**src/rtl/muu_ht_pkg.sv**
```systemverilog
// Shared types and field-offset helpers for the MUU hash-table read issuer.
package muu_ht_pkg;

  typedef enum logic [1:0] {
    ST_IDLE   = 2'd0,
    ST_ISSUE  = 2'd1,
    ST_OUTPUT = 2'd2
  } ht_state_e;

  localparam int DEF_KEY_WIDTH  = 128;
  localparam int DEF_META_WIDTH = 96;
  localparam int DEF_USER_BITS  = 3;

  // Opcodes 0 and 7 go straight to the compare stage without bucket reads.
  localparam logic [15:0] DEF_SKIP_OPCODE_MASK = 16'h0081;

  // Field offsets inside a request word {hash, user, key/meta} for the default widths.
  localparam int USER_LSB = DEF_KEY_WIDTH + DEF_META_WIDTH;
  localparam int HASH_LSB = USER_LSB + DEF_USER_BITS;
  localparam int OPC_LSB  = DEF_KEY_WIDTH + DEF_META_WIDTH - 8;

  // Same offsets for arbitrary widths, used by parametrised instances.
  function automatic int user_lsb(input int key_w, input int meta_w);
    return key_w + meta_w;
  endfunction

  function automatic int hash_lsb(input int key_w, input int meta_w, input int user_w);
    return key_w + meta_w + user_w;
  endfunction

  function automatic int opc_lsb(input int key_w, input int meta_w);
    return key_w + meta_w - 8;
  endfunction

endpackage

```
**src/rtl/muu_rr_arbiter.sv**
```systemverilog
// Combinational round-robin arbiter: the search starts one past the last grant.
module muu_rr_arbiter #(
  parameter int N     = 2,
  parameter int IDX_W = (N > 1) ? $clog2(N) : 1
) (
  input  logic [N-1:0]     req,
  input  logic [IDX_W-1:0] last_grant,
  output logic [N-1:0]     grant,
  output logic [IDX_W-1:0] grant_idx
);

  logic found;

  // Walk offsets 1..N from last_grant; the first requesting channel wins.
  always_comb begin
    grant     = '0;
    grant_idx = '0;
    found     = 1'b0;
    for (int i = 1; i <= N; i++) begin
      for (int j = 0; j < N; j++) begin
        if (!found && (j == ((int'(last_grant) + i) % N)) && req[j]) begin
          found     = 1'b1;
          grant[j]  = 1'b1;
          grant_idx = IDX_W'(j);
        end
      end
    end
  end

endmodule

```
**src/rtl/muu_ht_read_nway.sv**
```systemverilog
// Hash-table read issuer: arbitrates request channels, issues NUM_WAYS bucket
// reads per request, then forwards the request word to the compare stage.
module muu_ht_read_nway
  import muu_ht_pkg::*;
#(
  parameter int          KEY_WIDTH        = DEF_KEY_WIDTH,
  parameter int          META_WIDTH       = DEF_META_WIDTH,
  parameter int          HASHADDR_WIDTH   = 64,
  parameter int          MEMADDR_WIDTH    = 21,
  parameter int          USER_BITS        = DEF_USER_BITS,
  parameter int          NUM_CH           = 2,
  parameter int          NUM_WAYS         = 2,
  parameter logic [15:0] SKIP_OPCODE_MASK = DEF_SKIP_OPCODE_MASK,
  parameter int          RDCMD_WIDTH      = 32,
  localparam int         W                = KEY_WIDTH + META_WIDTH + USER_BITS + HASHADDR_WIDTH
) (
  input  logic                   clk,
  input  logic                   rst,
  input  logic [NUM_CH*W-1:0]    in_data,
  input  logic [NUM_CH-1:0]      in_valid,
  output logic [NUM_CH-1:0]      in_ready,
  output logic [W-1:0]           output_data,
  output logic                   output_valid,
  input  logic                   output_ready,
  output logic [RDCMD_WIDTH-1:0] rdcmd_data,
  output logic                   rdcmd_valid,
  input  logic                   rdcmd_ready,
  output logic [31:0]            req_count
);

  localparam int USER_OFS = user_lsb(KEY_WIDTH, META_WIDTH);
  localparam int HASH_OFS = hash_lsb(KEY_WIDTH, META_WIDTH, USER_BITS);
  localparam int OPC_OFS  = opc_lsb(KEY_WIDTH, META_WIDTH);
  localparam int SLICE_W  = HASHADDR_WIDTH / NUM_WAYS;
  localparam int LOW_W    = MEMADDR_WIDTH - USER_BITS;
  localparam int CH_W     = (NUM_CH > 1) ? $clog2(NUM_CH) : 1;
  localparam int K_W      = (NUM_WAYS > 1) ? $clog2(NUM_WAYS) : 1;

  ht_state_e           state_q, state_d;
  logic [W-1:0]        hold_q;
  logic [CH_W-1:0]     last_grant;
  logic [K_W-1:0]      k;
  logic [NUM_CH-1:0]   arb_req;
  logic [NUM_CH-1:0]   grant;
  logic [CH_W-1:0]     grant_idx;
  logic [W-1:0]        sel_data;
  logic                skip;
  logic                take;
  logic                last_way;
  logic [LOW_W-1:0]    rd_low;
  logic [MEMADDR_WIDTH-1:0] rd_addr;

  // A new request may only be granted while nothing is being issued or forwarded.
  assign arb_req = in_valid & {NUM_CH{!output_valid && !rdcmd_valid}};

  muu_rr_arbiter #(
    .N     (NUM_CH),
    .IDX_W (CH_W)
  ) u_arb (
    .req        (arb_req),
    .last_grant (last_grant),
    .grant      (grant),
    .grant_idx  (grant_idx)
  );

  // Pick the granted channel's word; non-granted channels are never looked at.
  always_comb begin
    sel_data = '0;
    for (int c = 0; c < NUM_CH; c++) begin
      if (grant[c]) sel_data = in_data[c*W +: W];
    end
  end

  assign skip     = SKIP_OPCODE_MASK[sel_data[OPC_OFS +: 4]];
  assign last_way = (k == K_W'(NUM_WAYS - 1));

  // Select the low address bits of the current way's hash slice.
  always_comb begin
    rd_low = '0;
    for (int w = 0; w < NUM_WAYS; w++) begin
      if (k == K_W'(w)) rd_low = hold_q[HASH_OFS + w*SLICE_W +: LOW_W];
    end
  end

  assign rd_addr      = {hold_q[USER_OFS +: USER_BITS], rd_low};
  assign rdcmd_valid  = (state_q == ST_ISSUE);
  assign rdcmd_data   = rdcmd_valid ? RDCMD_WIDTH'(rd_addr) : '0;
  assign output_valid = (state_q == ST_OUTPUT);
  assign output_data  = hold_q;

  // Next-state logic and the one-cycle acceptance pulse.
  always_comb begin
    state_d  = state_q;
    take     = 1'b0;
    in_ready = '0;
    unique case (state_q)
      ST_IDLE: begin
        if (|grant) begin
          take     = 1'b1;
          in_ready = grant;
          state_d  = skip ? ST_OUTPUT : ST_ISSUE;
        end
      end
      ST_ISSUE: begin
        if (rdcmd_ready && last_way) state_d = ST_OUTPUT;
      end
      ST_OUTPUT: begin
        if (output_ready) state_d = ST_IDLE;
      end
      default: state_d = ST_IDLE;
    endcase
  end

  // State, captured request, arbitration pointer, way counter and request count.
  always_ff @(posedge clk) begin
    if (rst) begin
      state_q    <= ST_IDLE;
      hold_q     <= '0;
      last_grant <= CH_W'(NUM_CH - 1);
      k          <= '0;
      req_count  <= '0;
    end else begin
      state_q <= state_d;
      if (take) begin
        hold_q     <= sel_data;
        last_grant <= grant_idx;
        req_count  <= req_count + 32'd1;
        k          <= '0;
      end else if (rdcmd_valid && rdcmd_ready) begin
        k <= k + 1'b1;
      end
    end
  end

endmodule
```
**config.mk**
```make
export PLATFORM = asap7
export DESIGN_NAME = muu_ht_read_nway
export DESIGN_NICKNAME = d
export VERILOG_FILES = /design/src/rtl/muu_ht_pkg.sv /design/src/rtl/muu_rr_arbiter.sv /design/src/rtl/muu_ht_read_nway.sv
export SDC_FILE = /design/constraint.sdc
export NUM_CORES = 1
export LEC_CHECK = 0
export BUFFER_PORTS_ARGS = -buffer_cell BUFx2_ASAP7_75t_R
export CORE_AREA = 1 1 31.6 31.8
export CORNER = WC
export CTS_CLUSTER_SIZE = 14
export DETAILED_ROUTE_END_ITERATION = 7
export DIE_AREA = 0 0 32.6 32.8
export GPL_TIMING_DRIVEN = 0
export PLACE_DENSITY_LB_ADDON = 0.2
export SETUP_SLACK_MARGIN = 20.0
export SYNTH_ARGS = -nofsm -noshare
export SYNTH_HDL_FRONTEND = slang
export SYNTH_SLANG_ARGS = --single-unit
```
**constraint.sdc**
```tcl
# times in ps, capacitances in fF
create_clock -name clk -period 1550 [get_ports clk]
set_clock_uncertainty 5 [all_clocks]
set_input_delay 77.5 -clock clk [delete_from_list [all_inputs] [get_ports clk]]
set_output_delay 77.5 -clock clk [all_outputs]
set_load 0.5 [all_outputs]
```
==> Flow_metrics.wiki, run 1 <==
{| class="wikitable"
! Metric !! Value
|-
| Pin count of the biggest net entering global routing || 15
|-
| Maximum root-to-sink buffer count || 3
|-
| Vias post-DR || 23400
|-
| Number of buffers inserted by post-CTS setup repair || 0
|-
| Launch point of the critical path || state_q[1]$_SDFFE_PP0P_
|-
| Final period demand of the worst path || 699 ps
|-
| Status || finished clean
|-
| Final setup violation count || 0
|-
| Worst Setup Path Type || reg -> out
|-
| Peak fanout along the critical path || 10
|-
| Adder-cell area share of the yosys netlist || 0%
|-
| Via count of the first global-routing pass || 22300
|-
| Synthesized netlist cell count || ~1600
|-
| Final cycle utilization of the critical path || 45.1%
|-
| Fmax || 1430 MHz
|-
| YS warnings || 1
|-
| CTS Buf Count || 27
|-
| Net total in the final layout || 3752
|-
| Antenna Diode Count || 0
|-
| M2 Wirelength || 3.51 mm
|-
| Slew at the pin closest to its max-slew limit || 101 ps
|-
| Drt drc || 0
|-
| P&R area growth vs syn || 57.4%
|-
| RSZ-0062 raised after global routing || false
|-
| Largest vdd supply drop || between 0.6 and 0.7 mV
|-
| Fillcell total || ~4700
|-
| TritonCTS clock tree || built
|-
| Nature of the critical path endpoint || output pin
|-
| Initial core utilization || about a quarter
|-
| Final Hold Fails || 0
|-
| Number of hold-repair buffers added at the cts stage || 501
|-
| Number of I/O port buffers || just over 900
|-
| M4 Routed Length || 1.33 mm
|-
| Share of final-layout standard cells stronger than drive strength 1 || approximately three quarters
|-
| Global-route wire length before repair || 13.9 mm
|-
| Total half-perimeter wirelength after legalization and detailed placement || 7.99 mm
|-
| Violation count after the first detailed-route iteration || 600
|-
| Number of resized instances in the post-cts repair step || 0
|-
| Vias per Instance || 6.79
|-
| Max-slew headroom at the worst pin || 68.5%
|-
| Die Width || 32.6 um
|-
| Main combinational cell family by area after synthesis || compound AO/OA/AOI/OAI gates
|-
| Number of max-cap violations || 0
|-
| Antenna violation net count after detailed routing || 0
|-
| Count of final max-slew check failures || 0
|-
| Finished layout cell area || 346 um^2
|-
| Summed instance area of the synthesized netlist || 220 um^2
|-
| Row Count || between 100 and 150
|-
| # placed instances || 2857
|-
| Reg area || 95.4 um^2
|-
| GR Util All Layers || 10.6%
|-
| Latest clock arrival within the worst-skew pair || approximately 140 ps
|-
| Total of flip-flops plus latches after synthesis || between 300 and 400
|-
| Worst Path Required || 1468 ps
|-
| Die height || 32.8 um
|-
| Cell area after placement || 297 um^2
|-
| Compound-cell area share of the yosys netlist || 24.8%
|-
| Last weighted congestion value of the routability-driven placer || 0.664
|-
| Clock slew at reported path FFs || 21 ps
|-
| Total I/O pin count || 947
|-
| Simple-gate share of the synthesized area || 17.9%
|-
| Yosys cell types || 31
|-
| Total number of H-tree levels || 1
|-
| Wire length on M3 || 4.31 mm
|-
| Total routed wirelength || between 9 and 10 mm
|-
| Portion of the post-synthesis area used by sequential elements || 43.4%
|-
| R2r setup slk || around 960 ps
|-
| Final non-filler cell total || 3448
|-
| Hold Path Origin || in_data[290]
|-
| Core region area || 933 um^2
|-
| Type of origin of the critical path || flip-flop
|-
| Number of optimization iterations in the first detailed-route pass || 5
|-
| Die area || ~1100 um^2
|-
| Combined area of the multi-input logic cells || 97.0 um^2
|-
| Standby leakage power || 4770 nW
|-
| Global-route congestion overflow total || 0
|-
| Setup TNS after final layout || 0 ps
|-
| Number of clock sinks || 327
|-
| Per-instance average area after synthesis || 0.135 um^2
|-
| Root Driver || BUFx8_ASAP7_75t_R
|-
| Launching point of the worst reg2reg path || state_q[1]$_SDFFE_PP0P_
|-
| Xor/xnor share of the synthesized area || under 10%
|-
| Hold Crit Class || in -> reg
|-
| PwrDens || 2500 nW/um^2
|-
| Arrival time at the worst endpoint || 616 ps
|-
| Post-DR wirelength/cell || 2.87 um
|}
==> cells in the mapped netlist, drive strengths merged <==
master / number / area, um^2
INV: 330 / 14.4
OR2: 8 / 0.700
DFFHQN: 327 / 95.4
AOI22: 1 / 0.146
TIELO: 1 / 0.0437
AND2: 308 / 27.1
AND3: 22 / 1.97
NAND3: 1 / 0.160
AOI21: 2 / 0.233
OAI21: 8 / 0.933
OR4: 14 / 1.50
AO22: 4 / 0.525
OA211: 25 / 2.92
AO222: 250 / 43.7
NOR2: 41 / 3.59
OA21: 1 / 0.102
AO221: 37 / 5.39
NAND2: 27 / 2.36
OR5: 5 / 0.612
XNOR2: 19 / 3.15
BUF: 177 / 13.1
OR3: 16 / 1.40
AO21: 6 / 0.525
==> logic make-up (layout without fill, tap and decap cells) <==
logic type | count (synthesis) | in the layout
AO/OA/AOI/OAI | 334 | 334
XOR/XNOR | 19 | 19
buffers and inverters | 507 | 2032
flip-flops | 327 | 327
other | 1 | 11
AND/OR/NAND/NOR | 442 | 442
==> power by group <==
group	switching (W)	total, W	internal [W]
clock	0.0000715	0.000162	0.0000904
sequential	0.0000151	0.000287	0.000271
combinational	0.000170	0.000415	0.000242
==> critical path, cell delays in order (launching register included) <==
cell and delay (ps):
DFFHQNx1_ASAP7_75t_R 77, BUFx4f_ASAP7_75t_R 42, XNOR2x2_ASAP7_75t_R 61, OA211x2_ASAP7_75t_R 69
AND2x4_ASAP7_75t_R 51, BUFx2_ASAP7_75t_R 65, BUFx2_ASAP7_75t_R 65, BUFx2_ASAP7_75t_R 42
==> registers in the layout, indices dropped and copies added, names as in the netlist <==
signal,flops
output_data,291
req_count,32
state_q,2
k,1
last_grant,1
==> layout make-up <==
| cell class | count | share of cell area (%) |
|---|---|---|
| clock inverters | 1 | 0.0295 |
| clock buffers | 29 | 2.43 |
| multi-input cells | 795 | 28.0 |
| inverters | 330 | 4.17 |
| well taps | 283 | 2.38 |
| tie cells | 11 | 0.139 |
| plain buffers | 177 | 3.79 |
| repair buffers | 1495 | 31.5 |
| flip-flops and latches | 327 | 27.5 |
==> layer usage <==
| metal | global-route usage [%] | share of wire, % | vias up |
|---|---|---|---|
| M6 | 0 | 0 | 0 |
| M2 | 21.8 | 35 | 12100 |
| M3 | 20.3 | 44 | 2039 |
| M4 | 5.60 | 13 | 587 |
| M1 | - | - | 8699 |
| M7 | 0 | 0 | - |
| M5 | 4.39 | 7.5 | 8 |
==> per-stage QoR <==
stage | power (W) | hold WS, ps | utilization [%] | worst slack, ps
2_1_floorplan | 0.000522 | 88.1 | - | 1041
3_3_place_gp | 0.000638 | 99.9 | 31.8 | 991
3_5_place_dp | 0.000637 | 101 | 31.8 | 990
4_1_cts | 0.000863 | 0.0119 | 36.7 | 838
5_1_grt | 0.000895 | 0.0412 | 37.1 | 822
6_report | 0.000864 | 8.59 | 37.1 | 851
==> layout by cell type (no fill, tap or decap), types with 12 or more instances in the layout <==
master and count:
BUFx16f_ASAP7_75t_R 24, AO222x2_ASAP7_75t_R 250, AND3x1_ASAP7_75t_R 19, INVx1_ASAP7_75t_R 330
OR3x1_ASAP7_75t_R 16, AO221x1_ASAP7_75t_R 37, AND2x2_ASAP7_75t_R 306, NOR2x1_ASAP7_75t_R 41
NAND2x1_ASAP7_75t_R 27, DFFHQNx1_ASAP7_75t_R 327, BUFx2_ASAP7_75t_R 1669, XNOR2x2_ASAP7_75t_R 12
OA211x2_ASAP7_75t_R 25
==> worst paths after layout <==
path / cells past startpoint / end
setup / recovery: 7 / in_ready[1]
hold / removal: 3 / output_data[290]$_SDFFE_PP0P_
setup reg to reg: 9 / output_data[245]$_SDFFE_PP0P_
hold reg to reg: 2 / req_count[3]$_SDFFE_PP0P_
Power figures use the tool's default switching activity.
==> inputs of run 2 (changes only) <==
Settings changed: CORE_AREA 1 1 31.6 31.8 to 1 1 31.1 31.3, DIE_AREA 0 0 32.6 32.8 to 0 0 32.1 32.3.
Clock period 1550 ps to 665 ps, I/O delays scaled along.
==> run 2 against run 1 <==
Count of clock-buffer cells in the layout decreased by 1. Flip-flop and latch count is the same. Worst setup slack got worse by 800 ps. Non-clock buffer count is 681 higher. Clock power rose by 140%. Critical path type is now reg -> reg. Global-route usage is 0.37 points higher.
==> Flow_metrics.wiki, run 2 (same netlist as run 1, synthesis figures left out) <==
{| class="wikitable"
! Metric !! Value
|-
| Status || finished clean (unchanged)
|-
| Worst Setup Path Type || reg -> reg (was reg -> out)
|-
| Core region area || 900 um^2 (was 933 um^2)
|-
| M2 Wirelength || 3.43 mm (was 3.51 mm)
|-
| Max-slew headroom at the worst pin || 68.4% (was 68.5%)
|-
| Die height || 32.3 um (was 32.8 um)
|-
| Fmax || approximately 1600 MHz
|-
| M4 Routed Length || 1.63 mm (was 1.33 mm)
|-
| Largest vdd supply drop || 2.07 mV (was 0.692 mV)
|-
| Combined area of the multi-input logic cells || 97.0 um^2 (unchanged)
|-
| Number of I/O port buffers || 934 (unchanged)
|-
| Peak fanout along the critical path || 19 (was 10)
|-
| Root Driver || BUFx8_ASAP7_75t_R (unchanged)
|-
| Clock slew at reported path FFs || 21 ps (about the same)
|-
| Launching point of the worst reg2reg path || state_q[1]$_SDFFE_PP0P_ (unchanged)
|-
| Hold Crit Class || in -> reg (unchanged)
|-
| Buffers & Inverters on Critical Path || 5 (was 4)
|-
| Total half-perimeter wirelength after legalization and detailed placement || 7.99 mm (about the same)
|-
| Final cycle utilization of the critical path || between 90% and 100%
|-
| RSZ-0062 raised after global routing || false (unchanged)
|-
| Total routed wirelength || 10.5 mm (was 9.90 mm)
|-
| Worst Path Required || 791 ps (was 1468 ps)
|-
| Global-route wire length before repair || 13.8 mm (was 13.9 mm)
|-
| Antenna violation net count after detailed routing || 0 (unchanged)
|-
| Nature of the critical path endpoint || flip-flop (was output pin)
|-
| Latest clock arrival within the worst-skew pair || 145 ps (about the same)
|-
| Standby leakage power || 5680 nW (was 4770 nW)
|-
| Total number of H-tree levels || 1 (unchanged)
|-
| Last weighted congestion value of the routability-driven placer || 0.653 (was 0.664)
|-
| Wire length on M3 || 4.66 mm (was 4.31 mm)
|-
| Maximum root-to-sink buffer count || 3 (unchanged)
|-
| Final setup violation count || 0 (unchanged)
|-
| Count of final max-slew check failures || 0 (unchanged)
|-
| Number of clock sinks || 327 (unchanged)
|-
| Dominant delay contributor by cell family on the critical path || buffers and inverters (unchanged)
|-
| Die area || 1040 um^2 (was 1070 um^2)
|-
| Global-route congestion overflow total || 0 (unchanged)
|-
| Vias post-DR || 26600 (was 23400)
|-
| PwrDens || 5470 nW/um^2 (was 2500 nW/um^2)
|-
| Die Width || 32.1 um (was 32.6 um)
|-
| Core Util, Final || 44.0% (was 37.1%)
|-
| Initial core utilization || 24.4% (was 23.6%)
|-
| Via count of the first global-routing pass || 22300 (about the same)
|-
| Reg area || 95.4 um^2 (unchanged)
|-
| TritonCTS clock tree || built (unchanged)
|-
| Setup TNS after final layout || 0 ps (unchanged)
|-
| Slew at the pin closest to its max-slew limit || 101 ps (about the same)
|-
| Final period demand of the worst path || 615 ps
|-
| GR Util All Layers || 11.0% (was 10.6%)
|-
| Drt drc || 0 (unchanged)
|-
| Arrival time at the worst endpoint || 741 ps (was 616 ps)
|-
| Vias per Instance || 6.46 (was 6.79)
|-
| Total I/O pin count || 947 (unchanged)
|-
| Row Count || 111 (was 113)
|-
| Share of final-layout standard cells stronger than drive strength 1 || 77.9% (was 73.2%)
|-
| Post-DR wirelength/cell || 2.53 um (was 2.87 um)
|-
| Leading cell type in the layout, fill and taps excluded || BUFx2_ASAP7_75t_R (unchanged)
|-
| Final Hold Fails || 0 (unchanged)
|-
| Number of buffers inserted by post-CTS setup repair || 0 (unchanged)
|-
| Pin count of the biggest net entering global routing || 20 (was 15)
|-
| Crit-path max cell delay || 77 ps (about the same)
|-
| Net total in the final layout || 4433 (was 3752)
|-
| Most frequent cell on the critical path || BUFx2_ASAP7_75t_R (unchanged)
|-
| Critical path's slowest cell || DFFHQNx1_ASAP7_75t_R (unchanged)
|-
| Most frequent cells in the layout || BUFx2_ASAP7_75t_R, INVx1_ASAP7_75t_R, DFFHQNx1_ASAP7_75t_R (unchanged)
|-
| CTS Buf Count || 27 (unchanged)
|-
| Type of origin of the critical path || flip-flop (unchanged)
|-
| Number of max-cap violations || 0 (unchanged)
|-
| Launch point of the critical path || state_q[1]$_SDFFE_PP0P_ (unchanged)
|-
| CP cell instances || BUFx4f > XNOR2x2 > OA211x2 > AND2x4 > BUFx3 > BUFx2 > AO222x2 > BUFx2 > AND2x2 > BUFx2 (was BUFx4f > XNOR2x2 > OA211x2 > AND2x4 > BUFx2 > BUFx2 > BUFx2)
|-
| Number of optimization iterations in the first detailed-route pass || 6 (was 5)
|-
| Number of flip-flops under the largest register name || 291 (unchanged)
|-
| P&R area growth vs syn || 80.0% (was 57.4%)
|-
| Antenna Diode Count || 0 (unchanged)
|-
| Fillcell total || 4601 (was 4671)
|-
| Violation count after the first detailed-route iteration || 581 (was 600)
|-
| Hold Path Origin || in_data[219] (was in_data[290])
|}
## run 2: power by group
group          internal [W]  total (W)  switching, W
Sequential         0.000631   0.000667     0.0000354
Combinational      0.000671    0.00111      0.000437
Clock              0.000214   0.000387      0.000173
Total               0.00152    0.00217      0.000645
## run 2: per-stage QoR
step	power [W]	area, um^2	cells	setup slack (ps)	hold WS [ps]
after floorplan	0.00121	220	1640	156	43.9
after global placement	0.00148	297	2852	111	71.6
after detailed placement	0.00148	297	2852	109	73.4
after CTS	0.00201	347	3461	37.2	-55.8
after global routing	0.00224	396	4124	28.2	0.142
final	0.00217	396	4124	49.8	2.45
## run 2: path summary, 6_finish.rpt
path,end,slack [ps],cells past startpoint
hold reg to reg,req_count[3]$_SDFFE_PP0P_,102,2
setup / recovery,output_data[92]$_SDFFE_PP0P_,50,10
setup reg to reg,output_data[92]$_SDFFE_PP0P_,50,10
hold / removal,state_q[1]$_SDFFE_PP0P_,2,6
## run 2: final cells by class
class | count | area share, %
clock inverters | 2 | 0.0626
well taps | 278 | 2.05
repair buffers | 2177 | 40.1
plain buffers | 176 | 3.30
flip-flops and latches | 327 | 24.1
tie cells | 11 | 0.122
multi-input cells | 795 | 24.5
inverters | 330 | 3.65
clock buffers | 28 | 2.13
## run 2: per-layer routing
metal	global-route usage (%)	share of wire, %
M4	7.21	16
M3	20.5	45
M6	0	0.019
M2	21.7	33
M7	0	0
M5	4.82	7.0
## run 2: what timing repair did
action | 4_1_cts | 5_1_grt
hold buffers | 580 | 663
endpoints found under the hold margin | 297 | 194
gates resized for setup | 0 | 2
endpoints found under the setup margin | 1 | 13
## run 2: worst register-to-register path: stages, from the launching register on
cell	delay, ps
DFFHQNx1_ASAP7_75t_R	77
BUFx4f_ASAP7_75t_R	42
XNOR2x2_ASAP7_75t_R	62
OA211x2_ASAP7_75t_R	72
AND2x4_ASAP7_75t_R	62
BUFx3_ASAP7_75t_R	64
BUFx2_ASAP7_75t_R	59
AO222x2_ASAP7_75t_R	75
BUFx2_ASAP7_75t_R	31
AND2x2_ASAP7_75t_R	28
BUFx2_ASAP7_75t_R	28
